`src/rtl/mole_pkg.sv`:
```
// Shared types and constants for the whack-a-mole scheduler.
package mole_pkg;

    typedef enum logic [2:0] {
        ST_IDLE  = 3'd0,
        ST_SPAWN = 3'd1,
        ST_UP    = 3'd2,
        ST_GAP   = 3'd3,
        ST_OVER  = 3'd4
    } state_t;

    localparam int         NUM_MOLES = 18;
    // Fibonacci taps for x^8+x^6+x^5+x^4+1 (state bits 7,5,4,3)
    localparam logic [7:0] LFSR_TAPS = 8'hB8;
    localparam logic [7:0] LFSR_SEED = 8'h01;

    function automatic logic [7:0] sat_inc(input logic [7:0] v);
        return (v == 8'hFF) ? v : v + 8'd1;
    endfunction

endpackage

```
`src/rtl/mole_lfsr.sv`:
```
// Free-running 8-bit LFSR and mapping of its low bits to a mole position
// that never repeats the previous one.
module mole_lfsr
    import mole_pkg::*;
(
    input  logic       clk,
    input  logic       rst,
    input  logic [4:0] prev_pos,
    output logic [4:0] pos_next
);

    localparam logic [4:0] MOLES = 5'(NUM_MOLES);
    localparam logic [4:0] LAST  = 5'(NUM_MOLES - 1);

    logic [7:0] lfsr;
    logic [4:0] wrapped;

    // LFSR advances every cycle, independent of game state
    always_ff @(posedge clk or posedge rst) begin
        if (rst) begin
            lfsr <= LFSR_SEED;
        end else begin
            lfsr <= {lfsr[6:0], ^(lfsr & LFSR_TAPS)};
        end
    end

    // fold 0..31 into 0..17, then step past the previous position
    always_comb begin
        wrapped = (lfsr[4:0] >= MOLES) ? lfsr[4:0] - MOLES : lfsr[4:0];
        if (wrapped == prev_pos) begin
            pos_next = (wrapped == LAST) ? 5'd0 : wrapped + 5'd1;
        end else begin
            pos_next = wrapped;
        end
    end

endmodule

```
`src/rtl/mole_scheduler.sv`:
```
// Game sequencer: lights one of 18 moles at a time, scores hits, counts down
// game time. Define MOLE_SPEEDUP_EN to shorten the up time every 8th hit.
module mole_scheduler
    import mole_pkg::*;
#(
    parameter int TICK_DIV   = 2_500_000,
    parameter int UP_TICKS   = 20,
    parameter int GAP_TICKS  = 4,
    parameter int GAME_TICKS = 200
) (
    input  logic        clk,
    input  logic        rst,
    input  logic        start,
    input  logic        hit,
    output logic [17:0] ledr,
    output logic [7:0]  score,
    output logic [7:0]  time_left,
    output logic        game_over
);

    localparam int               PW         = (TICK_DIV > 2) ? $clog2(TICK_DIV) : 1;
    localparam logic [PW-1:0]    PRESC_LAST = PW'(TICK_DIV - 1);
    localparam logic [7:0]       UP_INIT    = 8'(UP_TICKS);
    localparam logic [7:0]       GAP_INIT   = 8'(GAP_TICKS);
    localparam logic [7:0]       GAME_INIT  = 8'(GAME_TICKS);

    state_t        state;
    logic [PW-1:0] presc;
    logic [7:0]    up_cnt;
    logic [7:0]    gap_cnt;
    logic [7:0]    up_reload;
    logic [4:0]    pos;
    logic [4:0]    pos_next;
    logic          tick;
    logic          in_game;
    logic          new_game;
    logic          game_end;

    assign tick     = (presc == PRESC_LAST);
    assign in_game  = (state == ST_SPAWN) || (state == ST_UP) || (state == ST_GAP);
    assign new_game = ((state == ST_IDLE) || (state == ST_OVER)) && start;
    assign game_end = in_game && tick && (time_left == 8'd1);

    mole_lfsr u_lfsr (
        .clk      (clk),
        .rst      (rst),
        .prev_pos (pos),
        .pos_next (pos_next)
    );

    // tick prescaler, realigned at the start of every game
    always_ff @(posedge clk or posedge rst) begin
        if (rst) begin
            presc <= '0;
        end else if (new_game || tick) begin
            presc <= '0;
        end else begin
            presc <= presc + 1'b1;
        end
    end

`ifdef MOLE_SPEEDUP_EN
    logic [7:0] up_time;

    // every 8th scored hit trims one tick off the mole up time, floor 2
    always_ff @(posedge clk or posedge rst) begin
        if (rst) begin
            up_time <= UP_INIT;
        end else if (new_game) begin
            up_time <= UP_INIT;
        end else if ((state == ST_UP) && hit && (score[2:0] == 3'd7) &&
                     (score != 8'hFF) && (up_time > 8'd2)) begin
            up_time <= up_time - 8'd1;
        end else begin
            up_time <= up_time;
        end
    end

    assign up_reload = up_time;
`else
    assign up_reload = UP_INIT;
`endif

    // game FSM with registered outputs
    always_ff @(posedge clk or posedge rst) begin
        if (rst) begin
            state     <= ST_IDLE;
            ledr      <= 18'd0;
            score     <= 8'd0;
            time_left <= 8'd0;
            game_over <= 1'b0;
            up_cnt    <= 8'd0;
            gap_cnt   <= 8'd0;
            pos       <= 5'd31;
        end else if (game_end) begin
            // a hit on the final tick still counts
            if ((state == ST_UP) && hit) begin
                score <= sat_inc(score);
            end else begin
                score <= score;
            end
            time_left <= 8'd0;
            ledr      <= 18'd0;
            game_over <= 1'b1;
            state     <= ST_OVER;
        end else begin
            if (in_game && tick) begin
                time_left <= time_left - 8'd1;
            end else begin
                time_left <= time_left;
            end
            case (state)
                ST_IDLE, ST_OVER: begin
                    if (start) begin
                        score     <= 8'd0;
                        time_left <= GAME_INIT;
                        game_over <= 1'b0;
                        ledr      <= 18'd0;
                        state     <= ST_SPAWN;
                    end else begin
                        state <= state;
                    end
                end
                ST_SPAWN: begin
                    pos    <= pos_next;
                    ledr   <= 18'd1 << pos_next;
                    up_cnt <= up_reload;
                    state  <= ST_UP;
                end
                ST_UP: begin
                    if (hit) begin
                        score   <= sat_inc(score);
                        ledr    <= 18'd0;
                        gap_cnt <= GAP_INIT;
                        state   <= ST_GAP;
                    end else if (tick && (up_cnt <= 8'd1)) begin
                        ledr    <= 18'd0;
                        gap_cnt <= GAP_INIT;
                        state   <= ST_GAP;
                    end else if (tick) begin
                        up_cnt <= up_cnt - 8'd1;
                    end else begin
                        up_cnt <= up_cnt;
                    end
                end
                ST_GAP: begin
                    if (tick && (gap_cnt <= 8'd1)) begin
                        state <= ST_SPAWN;
                    end else if (tick) begin
                        gap_cnt <= gap_cnt - 8'd1;
                    end else begin
                        gap_cnt <= gap_cnt;
                    end
                end
                default: begin
                    ledr  <= 18'd0;
                    state <= ST_IDLE;
                end
            endcase
        end
    end

endmodule

```
`config.mk`:
```
export PLATFORM = asap7
export DESIGN_NAME = mole_scheduler
export DESIGN_NICKNAME = d
export VERILOG_FILES = /design/src/rtl/mole_pkg.sv /design/src/rtl/mole_lfsr.sv /design/src/rtl/mole_scheduler.sv
export SDC_FILE = /design/constraint.sdc
export NUM_CORES = 1
export LEC_CHECK = 0
export ABC_AREA = 1
export BUFFER_PORTS_ARGS = -buffer_cell BUFx4_ASAP7_75t_R
export CORE_MARGIN = 1.2
export CORE_UTILIZATION = 55
export CORNER = WC
export CTS_CLUSTER_SIZE = 25
export DETAILED_ROUTE_END_ITERATION = 10
export HOLD_SLACK_MARGIN = 8.0
export PLACE_DENSITY_LB_ADDON = 0.1
export SYNTH_ARGS = -nofsm -noshare
export SYNTH_HDL_FRONTEND = slang
export SYNTH_SLANG_ARGS = --single-unit
export TNS_END_PERCENT = 30
```
`constraint.sdc`:
```
# times in ps, capacitances in fF
create_clock -name clk -period 1530 [get_ports clk]
set_input_delay 0 -clock clk [delete_from_list [all_inputs] [get_ports clk]]
set_output_delay 0 -clock clk [all_outputs]
set_load 5 [all_outputs]
```
## After elaboration in Yosys (flattened, before gate mapping)

Cells that the tools add are included.

| word-level totals | value |
|---|---|
| bits of input ports | 4 |
| logic and storage cells | 105 |
| output and inout port bits | 35 |
| register bits | 89 |

| operators by class | value |
|---|---|
| shift operators | 1 |
| reductions and logical operators | 25 |
| $add $sub $neg | 7 |
| multiplexer cells | 37 |
| $lt $le $gt $ge | 3 |
| equality and inequality tests | 21 |
| bitwise operators | 1 |

Operators by type and width:

| cell | count |
|---|---|
| 8-bit 2-to-1 mux | 16 |
| 18-bit 2-to-1 mux | 4 |
| 18-bit one-hot mux with 4 select lines | 1 |
| 8-bit one-hot mux with 2 select lines | 3 |
| 8-bit by 1-bit subtractor with 8-bit output, second input constant | 3 |
| 22-bit by 1-bit adder with 22-bit output, second input constant | 1 |
| 22-bit equality test, second input constant | 1 |
| 22-bit 2-to-1 mux | 1 |
| 1-bit by 5-bit << shifter with 18-bit output, first input constant | 1 |
| 8-bit by 1-bit <= comparator with 1-bit output, second input constant | 2 |
| 3-bit 2-to-1 mux | 5 |
| 5-bit 2-to-1 mux | 3 |
| 2-bit != test, second input constant | 6 |
| 3-bit one-hot mux with 4 select lines | 1 |
| 5-bit AND reduction | 2 |
| 8-bit by 1-bit adder with 8-bit output, second input constant | 1 |
| 8-bit by 1-bit equality test with 1-bit output, second input constant | 1 |
| 8-bit equality test, second input constant | 1 |
| 2-bit nonzero test | 4 |
| 8-bit XOR reduction | 1 |
| 3-bit by 2-bit equality test with 1-bit output, second input constant | 2 |
| 1-bit logical AND | 6 |
| 3-bit by 2-bit != test with 1-bit output, second input constant | 2 |
| 3-bit != test, second input constant | 2 |
| 18 further kinds | 25 |

## Depth between registers and ports, before layout

Gate-level depths: netlist of the first run.

| depth | value |
|---|---|
| depth after elaboration | 8 |
| depth in mapped cells | 13 |
| gate-level depth less buffers | 12 |

## Modules after synthesis

A second synthesis of the first run with hierarchy kept.

| unflattened totals | value |
|---|---|
| cell total of the unflattened synthesis | 652 |
| area, all modules | 88.165 µm² |

By module, submodules not included:

| module | sequential area each (µm²) | instances | cells an instance | area each (µm²) |
|---|---|---|---|---|
| mole_scheduler | 30.705 | 1 | 574 | 77.055 |
| mole_lfsr | 3.033 | 1 | 78 | 11.110 |

## Worst setup path before layout of the first run

Ideal clock, no wire load.

| timing path | value |
|---|---|
| kind | reg-to-reg |
| start point | reg u_lfsr.lfsr[4] |
| end point | reg ledr[0] |
| stages on the path, launching flop included | 12 |
| path buffers | 0 |
| clock period less this slack | 538.0 ps |
| arrival time | 499.2 ps |
| setup time | 38.8 ps |
| data required time | 1491.2 ps |
| setup slack | 992.0 ps |
| cell sequence | DFFASRHQNx1 -> INVx4 -> NAND2x2 -> NAND2x2 -> OAI21x1 -> XOR2x2 -> INVx3 -> NAND2x2 -> NOR2x2 -> NOR2x2 -> NAND2x2 -> OAI21x1 |

| between the ends | value |
|---|---|
| cells in the longest elaborated chain, start to end | 8 |
| elaborated cells on any way between the ends | 11 |
| classes of those cells | 2 x add/sub; 1 x order compare; 2 x eq/ne; 1 x shift; 5 x mux |

RTL lines:

| item | line | text |
|---|---|---|
| start: declaration | mole_lfsr.sv:15 | `logic [7:0] lfsr;` |
| start signal: assignment | mole_lfsr.sv:23 | `lfsr <= {lfsr[6:0], ^(lfsr & LFSR_TAPS)};` |
| 5-bit subtractor / 5-bit greater-or-equal comparator (equally long branches) | mole_lfsr.sv:29 | `wrapped = (lfsr[4:0] >= MOLES) ? lfsr[4:0] - MOLES : lfsr[4:0];` |
| 5-bit 2-to-1 mux (*) | mole_lfsr.sv:29 |  |
| 5-bit by 1-bit adder with 5-bit output / 5-bit equality test (equally long branches) | mole_lfsr.sv:31 | `pos_next = (wrapped == LAST) ? 5'd0 : wrapped + 5'd1;` |
| 5-bit 2-to-1 mux | mole_lfsr.sv:31 |  |
| 5-bit 2-to-1 mux (*) | mole_lfsr.sv:30 | `if (wrapped == prev_pos) begin` |
| 1-bit by 5-bit << shifter with 18-bit output (*) | mole_scheduler.sv:126 | `ledr <= 18'd1 << pos_next;` |
| 18-bit one-hot mux with 4 select lines (*) | mole_scheduler.sv:112 | `case (state)` |
| 18-bit 2-to-1 mux (*) | mole_scheduler.sv:95 | `end else if (game_end) begin` |
| end signal: assignment | mole_scheduler.sv:126 |  |
| end: declaration | mole_scheduler.sv:15 | `output logic [17:0] ledr,` |

Every way passes the cells marked *; elsewhere a longest branch is shown, timed or not.
A chain may end at the register's enable or synchronous reset.

## Worst setup path after layout of the first run

| timing path | value |
|---|---|
| start point | reg u_lfsr.lfsr[4] |
| end point | reg pos[3] |

| between the ends | value |
|---|---|
| cells in the longest elaborated chain, start to end | 5 |
| elaborated cells on any way between the ends | 8 |
| classes of those cells | 2 x add/sub; 1 x order compare; 2 x eq/ne; 3 x mux |

RTL lines:

| item | line | text |
|---|---|---|
| 5-bit greater-or-equal comparator / 5-bit subtractor (equally long branches) | mole_lfsr.sv:29 |  |
| 5-bit 2-to-1 mux (*) | mole_lfsr.sv:29 |  |
| 5-bit by 1-bit adder with 5-bit output / 5-bit equality test (equally long branches) | mole_lfsr.sv:31 |  |
| 5-bit 2-to-1 mux | mole_lfsr.sv:31 |  |
| 5-bit 2-to-1 mux (*) | mole_lfsr.sv:30 |  |
| end signal: assignment | mole_scheduler.sv:125 | `pos <= pos_next;` |
| end: declaration | mole_scheduler.sv:32 | `logic [4:0] pos;` |

Marked as above.

==> results.tsv, run 1 <==
metric	value	unit
count of cell types in the netlist	33	
share of the yosys chip area belonging to registers	40.6	%
wirelength, routed	1470	um
final global-route overflow total	0	
async set or reset register ratio after synthesis	100	%
die outline height	14.7	um
data arrival time of the worst path	688	ps
Peak supply drop	0.000735	V
via count	5587	
port buffer count	38	
clock transition time at the flip-flop clock pins of the worst setup and hold paths	42	ps
number of sinks on the clock net	89	
final routed wire length divided by cell count	1.74	um
transition time at the pin with the least slew margin	251	ps
post-synthesis instance total	617	
placed wire-length estimate	1110	um
total I/O pin count	39	
top cell type's share of synthesized area	40.6	%
number of nets in the layout	757	
worst slew margin relative to its limit	21.5	%
standard-cell row count	44	
number of synthesized register bits	89	
vias per cell	6.60	
startpoint types	register	
class of the tightest hold or removal check	in2async	
final critical-path required period	599	ps
die area	216	um2
Clock Path Buffers	2	
Antenna diodes	0	
number of max-capacitance violations reported	0	
clock insertion delay at the later pin of the skew report	97	ps
number of levels in the clock H-tree	3	
post-synthesis cell type with the largest combined area	DFFASRHQNx1_ASAP7_75t_R	
core area	145	um2
reg-to-reg slack, setup	931	ps
Total Neg Setup Slack	0	ps
syn_area_per_cell	0.135	um2
via count of the first global-routing pass	5347	
chip width	14.7	um
final setup violation count	0	
cell total after placement	821	
Root Driver	BUFx4_ASAP7_75t_R	
first-pass GRT wire length	2480	um
crit end category	register	
number of clock buffers inserted by TritonCTS	9	
violation count after the first detailed-route iteration	104	
count of final max-slew check failures	0	
reg-to-reg startpoint	u_lfsr.lfsr[4]	
setup repair after global routing missed its margin	no	
routability congestion estimate	0.552	
DRC violation count after routing	0	
Fmax achieved	1670	MHz
Fin Clk Skew	6.59	ps
starting density of the core	57.3	%
Mapped Area	83.0	um2
final cell count without fillers	846	
power density normalized to cell area	2180	mW/mm2
synthesis-to-finish area growth	14.5	%
crit path launch	u_lfsr.lfsr[4]	
R2R depth	10	
primary flip-flop cell chosen by synthesis mapping	DFFASRHQNx1_ASAP7_75t_R	
cell leakage power	1020	nW
fraction of layout instances using a drive strength above 1	19.9	%
Worst Setup Path Type	reg2reg	
Required @ worst endpoint	1619	ps
global-route total usage across every layer	8.87	%
detailed-router iteration count before antenna repair	4	
CTS tree	done	
Critical R2R Capture	pos[3]	
Area contributors post-synth	DFFASRHQNx1_ASAP7_75t_R 41%, OAI21x1_ASAP7_75t_R 12%, INVx1_ASAP7_75t_R 6.0%	
remaining antenna violation count after routing	0	
count of warnings emitted by yosys	1	
setup fix buffers added after clock tree synthesis	0	
largest net degree at the start of global routing	37	
final period utilization	39.1	%
count of endpoints failing hold in the final timing report	0	
worst-path maximum fanout	9	
outcome	finished, final reports clean	
where the power goes:
part	leakage, nW	internal, mW	switching (mW)
sequential	176	0.0513	0.00991
combinational	807	0.0394	0.0704
clock	33.4	0.0156	0.0194
placed cells by master (no fill, tap or decap):
cell type | netlist | final
INVx1_ASAP7_75t_R | 114 | 113
DFFASRHQNx1_ASAP7_75t_R | 89 | 89
TIEHIx1_ASAP7_75t_R | 1 | 89
OAI21x1_ASAP7_75t_R | 83 | 83
NAND2x1_ASAP7_75t_R | 54 | 54
NOR2x1_ASAP7_75t_R | 49 | 49
BUFx4_ASAP7_75t_R | 0 | 47
AND3x1_ASAP7_75t_R | 34 | 34
AND2x2_ASAP7_75t_R | 26 | 26
NAND3x1_ASAP7_75t_R | 23 | 23
AO21x1_ASAP7_75t_R | 23 | 23
AOI21x1_ASAP7_75t_R | 20 | 20
OA21x2_ASAP7_75t_R | 19 | 19
XOR2x2_ASAP7_75t_R | 14 | 14
AND4x1_ASAP7_75t_R | 12 | 12
BUFx2_ASAP7_75t_R | 8 | 11
NAND2x2_ASAP7_75t_R | 6 | 6
NOR2x2_ASAP7_75t_R | 6 | 6
NOR3x1_ASAP7_75t_R | 6 | 6
OR3x1_ASAP7_75t_R | 5 | 5
INVx4_ASAP7_75t_R | 1 | 4
INVx2_ASAP7_75t_R | 3 | 3
XNOR2x2_ASAP7_75t_R | 3 | 3
OAI22x1_ASAP7_75t_R | 3 | 3
INVx3_ASAP7_75t_R | 2 | 2
NAND3x2_ASAP7_75t_R | 2 | 2
OR2x2_ASAP7_75t_R | 2 | 2
BUFx10_ASAP7_75t_R | 0 | 2
OR4x1_ASAP7_75t_R | 1 | 1
AND5x1_ASAP7_75t_R | 1 | 1
AOI22x1_ASAP7_75t_R | 1 | 1
OA211x2_ASAP7_75t_R | 1 | 1
AOI211x1_ASAP7_75t_R | 1 | 1
BUFx8_ASAP7_75t_R | 0 | 1
INVx5_ASAP7_75t_R | 0 | 1
INVx6_ASAP7_75t_R | 0 | 1
per-layer routing:
metal  wire length (um)  GRT usage, %  up-vias  share of wire (%)
M1                    -             -     2158                  -
M2                  534          19.2     3146                 36
M3                  804          19.4      236                 55
M4                   97          2.45       47                6.6
M5                   32          1.86        0                2.2
M6                    0             0        0                  0
M7                    0             0        -                  0
area by class of cell:
class                   count  area (um2)
clock buffers              12        1.50
clock inverters             4       0.394
fillers                   806        49.9
inverters                 120        5.44
multi-input cells         395        42.9
flip-flops and latches     89        33.7
well taps                  88        2.57
tie cells                  89        3.89
repair buffers             49        4.68
sequential cells by signal, summed over array words and instances (netlist names):
name / cells
state: 3
presc: 22
ledr: 18
time_left: 8
u_lfsr.lfsr: 8
up_cnt: 8
game_over: 1
gap_cnt: 8
pos: 5
score: 8
critical path, cell delays in order (launching register included):
cell	delay (ps)
DFFASRHQNx1_ASAP7_75t_R	143
INVx4_ASAP7_75t_R	27
NAND2x2_ASAP7_75t_R	32
NAND2x2_ASAP7_75t_R	24
OAI21x1_ASAP7_75t_R	45
XOR2x2_ASAP7_75t_R	99
INVx3_ASAP7_75t_R	28
NAND2x2_ASAP7_75t_R	37
NOR2x2_ASAP7_75t_R	29
OAI21x1_ASAP7_75t_R	86
OAI21x1_ASAP7_75t_R	37
cells in the mapped netlist, types with 8 or more instances:
cell                       n
AO21x1_ASAP7_75t_R        23
AND4x1_ASAP7_75t_R        12
AND3x1_ASAP7_75t_R        34
NAND2x1_ASAP7_75t_R       54
AND2x2_ASAP7_75t_R        26
NAND3x1_ASAP7_75t_R       23
DFFASRHQNx1_ASAP7_75t_R   89
INVx1_ASAP7_75t_R        114
XOR2x2_ASAP7_75t_R        14
NOR2x1_ASAP7_75t_R        49
BUFx2_ASAP7_75t_R          8
OA21x2_ASAP7_75t_R        19
OAI21x1_ASAP7_75t_R       83
AOI21x1_ASAP7_75t_R       20
worst max-delay path by stage:
stage	endpoint	slack (ps)
6_report	pos[3]	931
5_1_grt	state[1]	904
3_5_place_dp	state[2]	938
4_1_cts	state[2]	932
2_1_floorplan	pos[0]	973
3_3_place_gp	state[1]	952
cells by family (layout without fill, tap and decap cells):
logic type | count (synthesis) | count (layout) | share of synthesized area, %
AND/OR/NAND/NOR | 227 | 227 | 28.1
flip-flops | 89 | 89 | 40.6
AO/OA/AOI/OAI | 151 | 151 | 20.3
other | 1 | 89 | 0.0527
buffers and inverters | 132 | 185 | 7.69
XOR/XNOR | 17 | 17 | 3.28
repair_timing:
action,4_1_cts,5_1_grt
gates resized for setup,0,0
hold endpoints to repair,58,0
hold buffers,9,0
through the flow:
| stage | power, mW | util, % | setup slack, ps | cell area, um2 | hold WS [ps] |
|---|---|---|---|---|---|
| floorplan | 0.160 | - | 973 | 86.9 | 11.6 |
| global placement | 0.171 | 63.8 | 952 | 92.5 | 56.5 |
| detailed placement | 0.173 | 63.8 | 938 | 92.5 | 55.6 |
| CTS | 0.208 | 65.6 | 932 | 95.1 | 16.6 |
| global route | 0.215 | 65.6 | 904 | 95.1 | 16.4 |
| finish | 0.207 | 65.6 | 931 | 95.1 | 17.3 |
(Power assumes the default switching activity.)
==> run 2, diff against run 1 <==
clock period = 600 ps   (was 1530 ps; I/O delays follow)
==> results.tsv, run 2 (synthesized netlist as in run 1, its figures left out) <==
metric	value	unit
outcome	finished, final reports clean	
area taken by multi-input logic gates	42.9	um2
worst slew margin relative to its limit	25.4	%
class of the tightest hold or removal check	in2async	
final setup violation count	0	
Fmax achieved	1740	MHz
final period utilization	95.8	%
final critical-path required period	575	ps
Peak supply drop	0.00240	V
startpoint types	register	
remaining antenna violation count after routing	0	
number of sinks on the clock net	89	
highest-count cells in the layout ignoring fill and taps	113 x INVx1_ASAP7_75t_R, 89 x DFFASRHQNx1_ASAP7_75t_R, 89 x TIEHIx1_ASAP7_75t_R, 83 x OAI21x1_ASAP7_75t_R, 53 x NAND2x1_ASAP7_75t_R	
critical path cell sequence	INVx1 -> NAND2x2 -> NOR3x1 -> NAND2x1 -> NOR2x1 -> NAND3x1 -> NOR2x1 -> INVx1 -> AND2x2 -> NAND3x1 -> NAND2x1	
starting density of the core	57.3	%
Critical R2R Capture	gap_cnt[7]	
data arrival time of the worst path	642	ps
number of levels in the clock H-tree	3	
detailed-router iteration count before antenna repair	3	
delay contributed by the slowest stage of the critical path	105	ps
number of clock buffers inserted by TritonCTS	9	
reg-to-reg slack, setup	25	ps
port buffer count	38	
synthesis-to-finish area growth	15.4	%
Antenna diodes	0	
Root Driver	BUFx4_ASAP7_75t_R	
sequential cell area	33.7	um2
CTS tree	done	
largest reg by FF count	presc	
Int Pwr	0.275	mW
global-route total usage across every layer	8.99	%
placed wire-length estimate	1140	um
chip width	14.7	um
cell leakage power	1030	nW
transition time at the pin with the least slew margin	239	ps
worst-path maximum fanout	8	
clock group share of total power	16.3	%
via count of the first global-routing pass	5324	
violation count after the first detailed-route iteration	194	
R2R depth	11	
power density normalized to cell area	5540	mW/mm2
clock insertion delay at the later pin of the skew report	98	ps
cell total after placement	832	
die outline height	14.7	um
number of max-capacitance violations reported	0	
first-pass GRT wire length	2520	um
max reg flops	22	
wirelength, routed	1490	um
number of nets in the layout	766	
final cell count without fillers	855	
post-layout total power	0.531	mW
clock transition time at the flip-flop clock pins of the worst setup and hold paths	44	ps
power spent charging and discharging nets	0.254	mW
fraction of power spent switching nets	47.9	%
final routed wire length divided by cell count	1.74	um
sequential group share of total power	29.5	%
reg-to-reg startpoint	presc[0]	
most common cell after layout, fill and taps aside	INVx1_ASAP7_75t_R	
core area	145	um2
vias per cell	6.71	
crit end category	register	
DRC violation count after routing	0	
largest net degree at the start of global routing	66	
routability congestion estimate	0.550	
count of final max-slew check failures	0	
fill count	788	
die area	216	um2
biggest regs	presc (22), ledr (18)	
setup repair after global routing missed its margin	no	
Worst Setup Path Type	reg2reg	
Total Neg Setup Slack	0	ps
final global-route overflow total	0	
Combinational Power Share	54.2	%
Required @ worst endpoint	668	ps
standard-cell row count	44	
fraction of layout instances using a drive strength above 1	21.0	%
Fin Clk Skew	8.43	ps
Clock Path Buffers	2	
Slowest cell on crit path	DFFASRHQNx1_ASAP7_75t_R	
count of endpoints failing hold in the final timing report	0	
total I/O pin count	39	
via count	5737	
-- run 2: changes by cell type in the layout (fill, tap and decap cells not counted), sizes merged --
cell | previous run | this run
INV | 124 | 123
BUF | 61 | 71
-- run 2: final cells by class --
class / count / share of cell area [%]
multi-input cells: 395 / 44.8
flip-flops and latches: 89 / 35.2
inverters: 120 / 5.68
clock inverters: 3 / 0.259
tie cells: 89 / 4.06
repair buffers: 58 / 5.66
clock buffers: 13 / 1.64
well taps: 88 / 2.68
-- run 2: metrics by stage --
stage               instance area [um2]  setup WS (ps)  hold WS [ps]  utilization, %
global route                       95.8           1.78          16.8            66.1
detailed placement                 93.4           28.7          55.7            64.4
CTS                                95.7           22.5          19.5            66.0
global placement                   93.4           38.8          55.2            64.4
finish                             95.8           25.2          16.2            66.1
floorplan                          86.9           43.3          11.6               -
-- run 2: worst max-delay path, delay by kind of cell, from the launching register on --
kind	cells	cell delay, ps
flip-flops	1	105
buffers and inverters	2	78
AND/OR/NAND/NOR	9	359
-- run 2: power groups by stage --
stage | combinational [mW] | sequential [mW] | clock [mW]
global placement | 0.282 | 0.159 | 0
finish | 0.288 | 0.156 | 0.0865
global route | 0.302 | 0.159 | 0.0922
CTS | 0.288 | 0.156 | 0.0879
detailed placement | 0.286 | 0.160 | 0
floorplan | 0.251 | 0.156 | 0
-- run 2: timing repair --
item	CTS	global route
gates resized for setup	0	1
hold endpoints to repair	76	0
setup buffers	0	0
setup endpoints to repair	0	2
hold buffers	7	0
-- run 2: worst max-delay path by stage --
stage | startpoint | endpoint | slack [ps] | cells past startpoint
6_report | presc[0] | gap_cnt[7] | 25 | 11
5_1_grt | presc[0] | gap_cnt[0] | 2 | 11
4_1_cts | presc[0] | gap_cnt[0] | 22 | 11
3_5_place_dp | presc[0] | gap_cnt[0] | 29 | 11
3_3_place_gp | presc[0] | gap_cnt[0] | 39 | 11
2_1_floorplan | rst | pos[0] | 43 | 1
-- run 2: per-layer routing --
| layer | share of wire [%] | track usage, % | wire [um] |
|---|---|---|---|
| M3 | 54 | 19.1 | 802 |
| M7 | 0 | 0 | 0 |
| M6 | 0 | 0 | 0 |
| M5 | 2.6 | 2.57 | 38 |
| M2 | 38 | 20.4 | 559 |
| M4 | 5.8 | 1.46 | 87 |
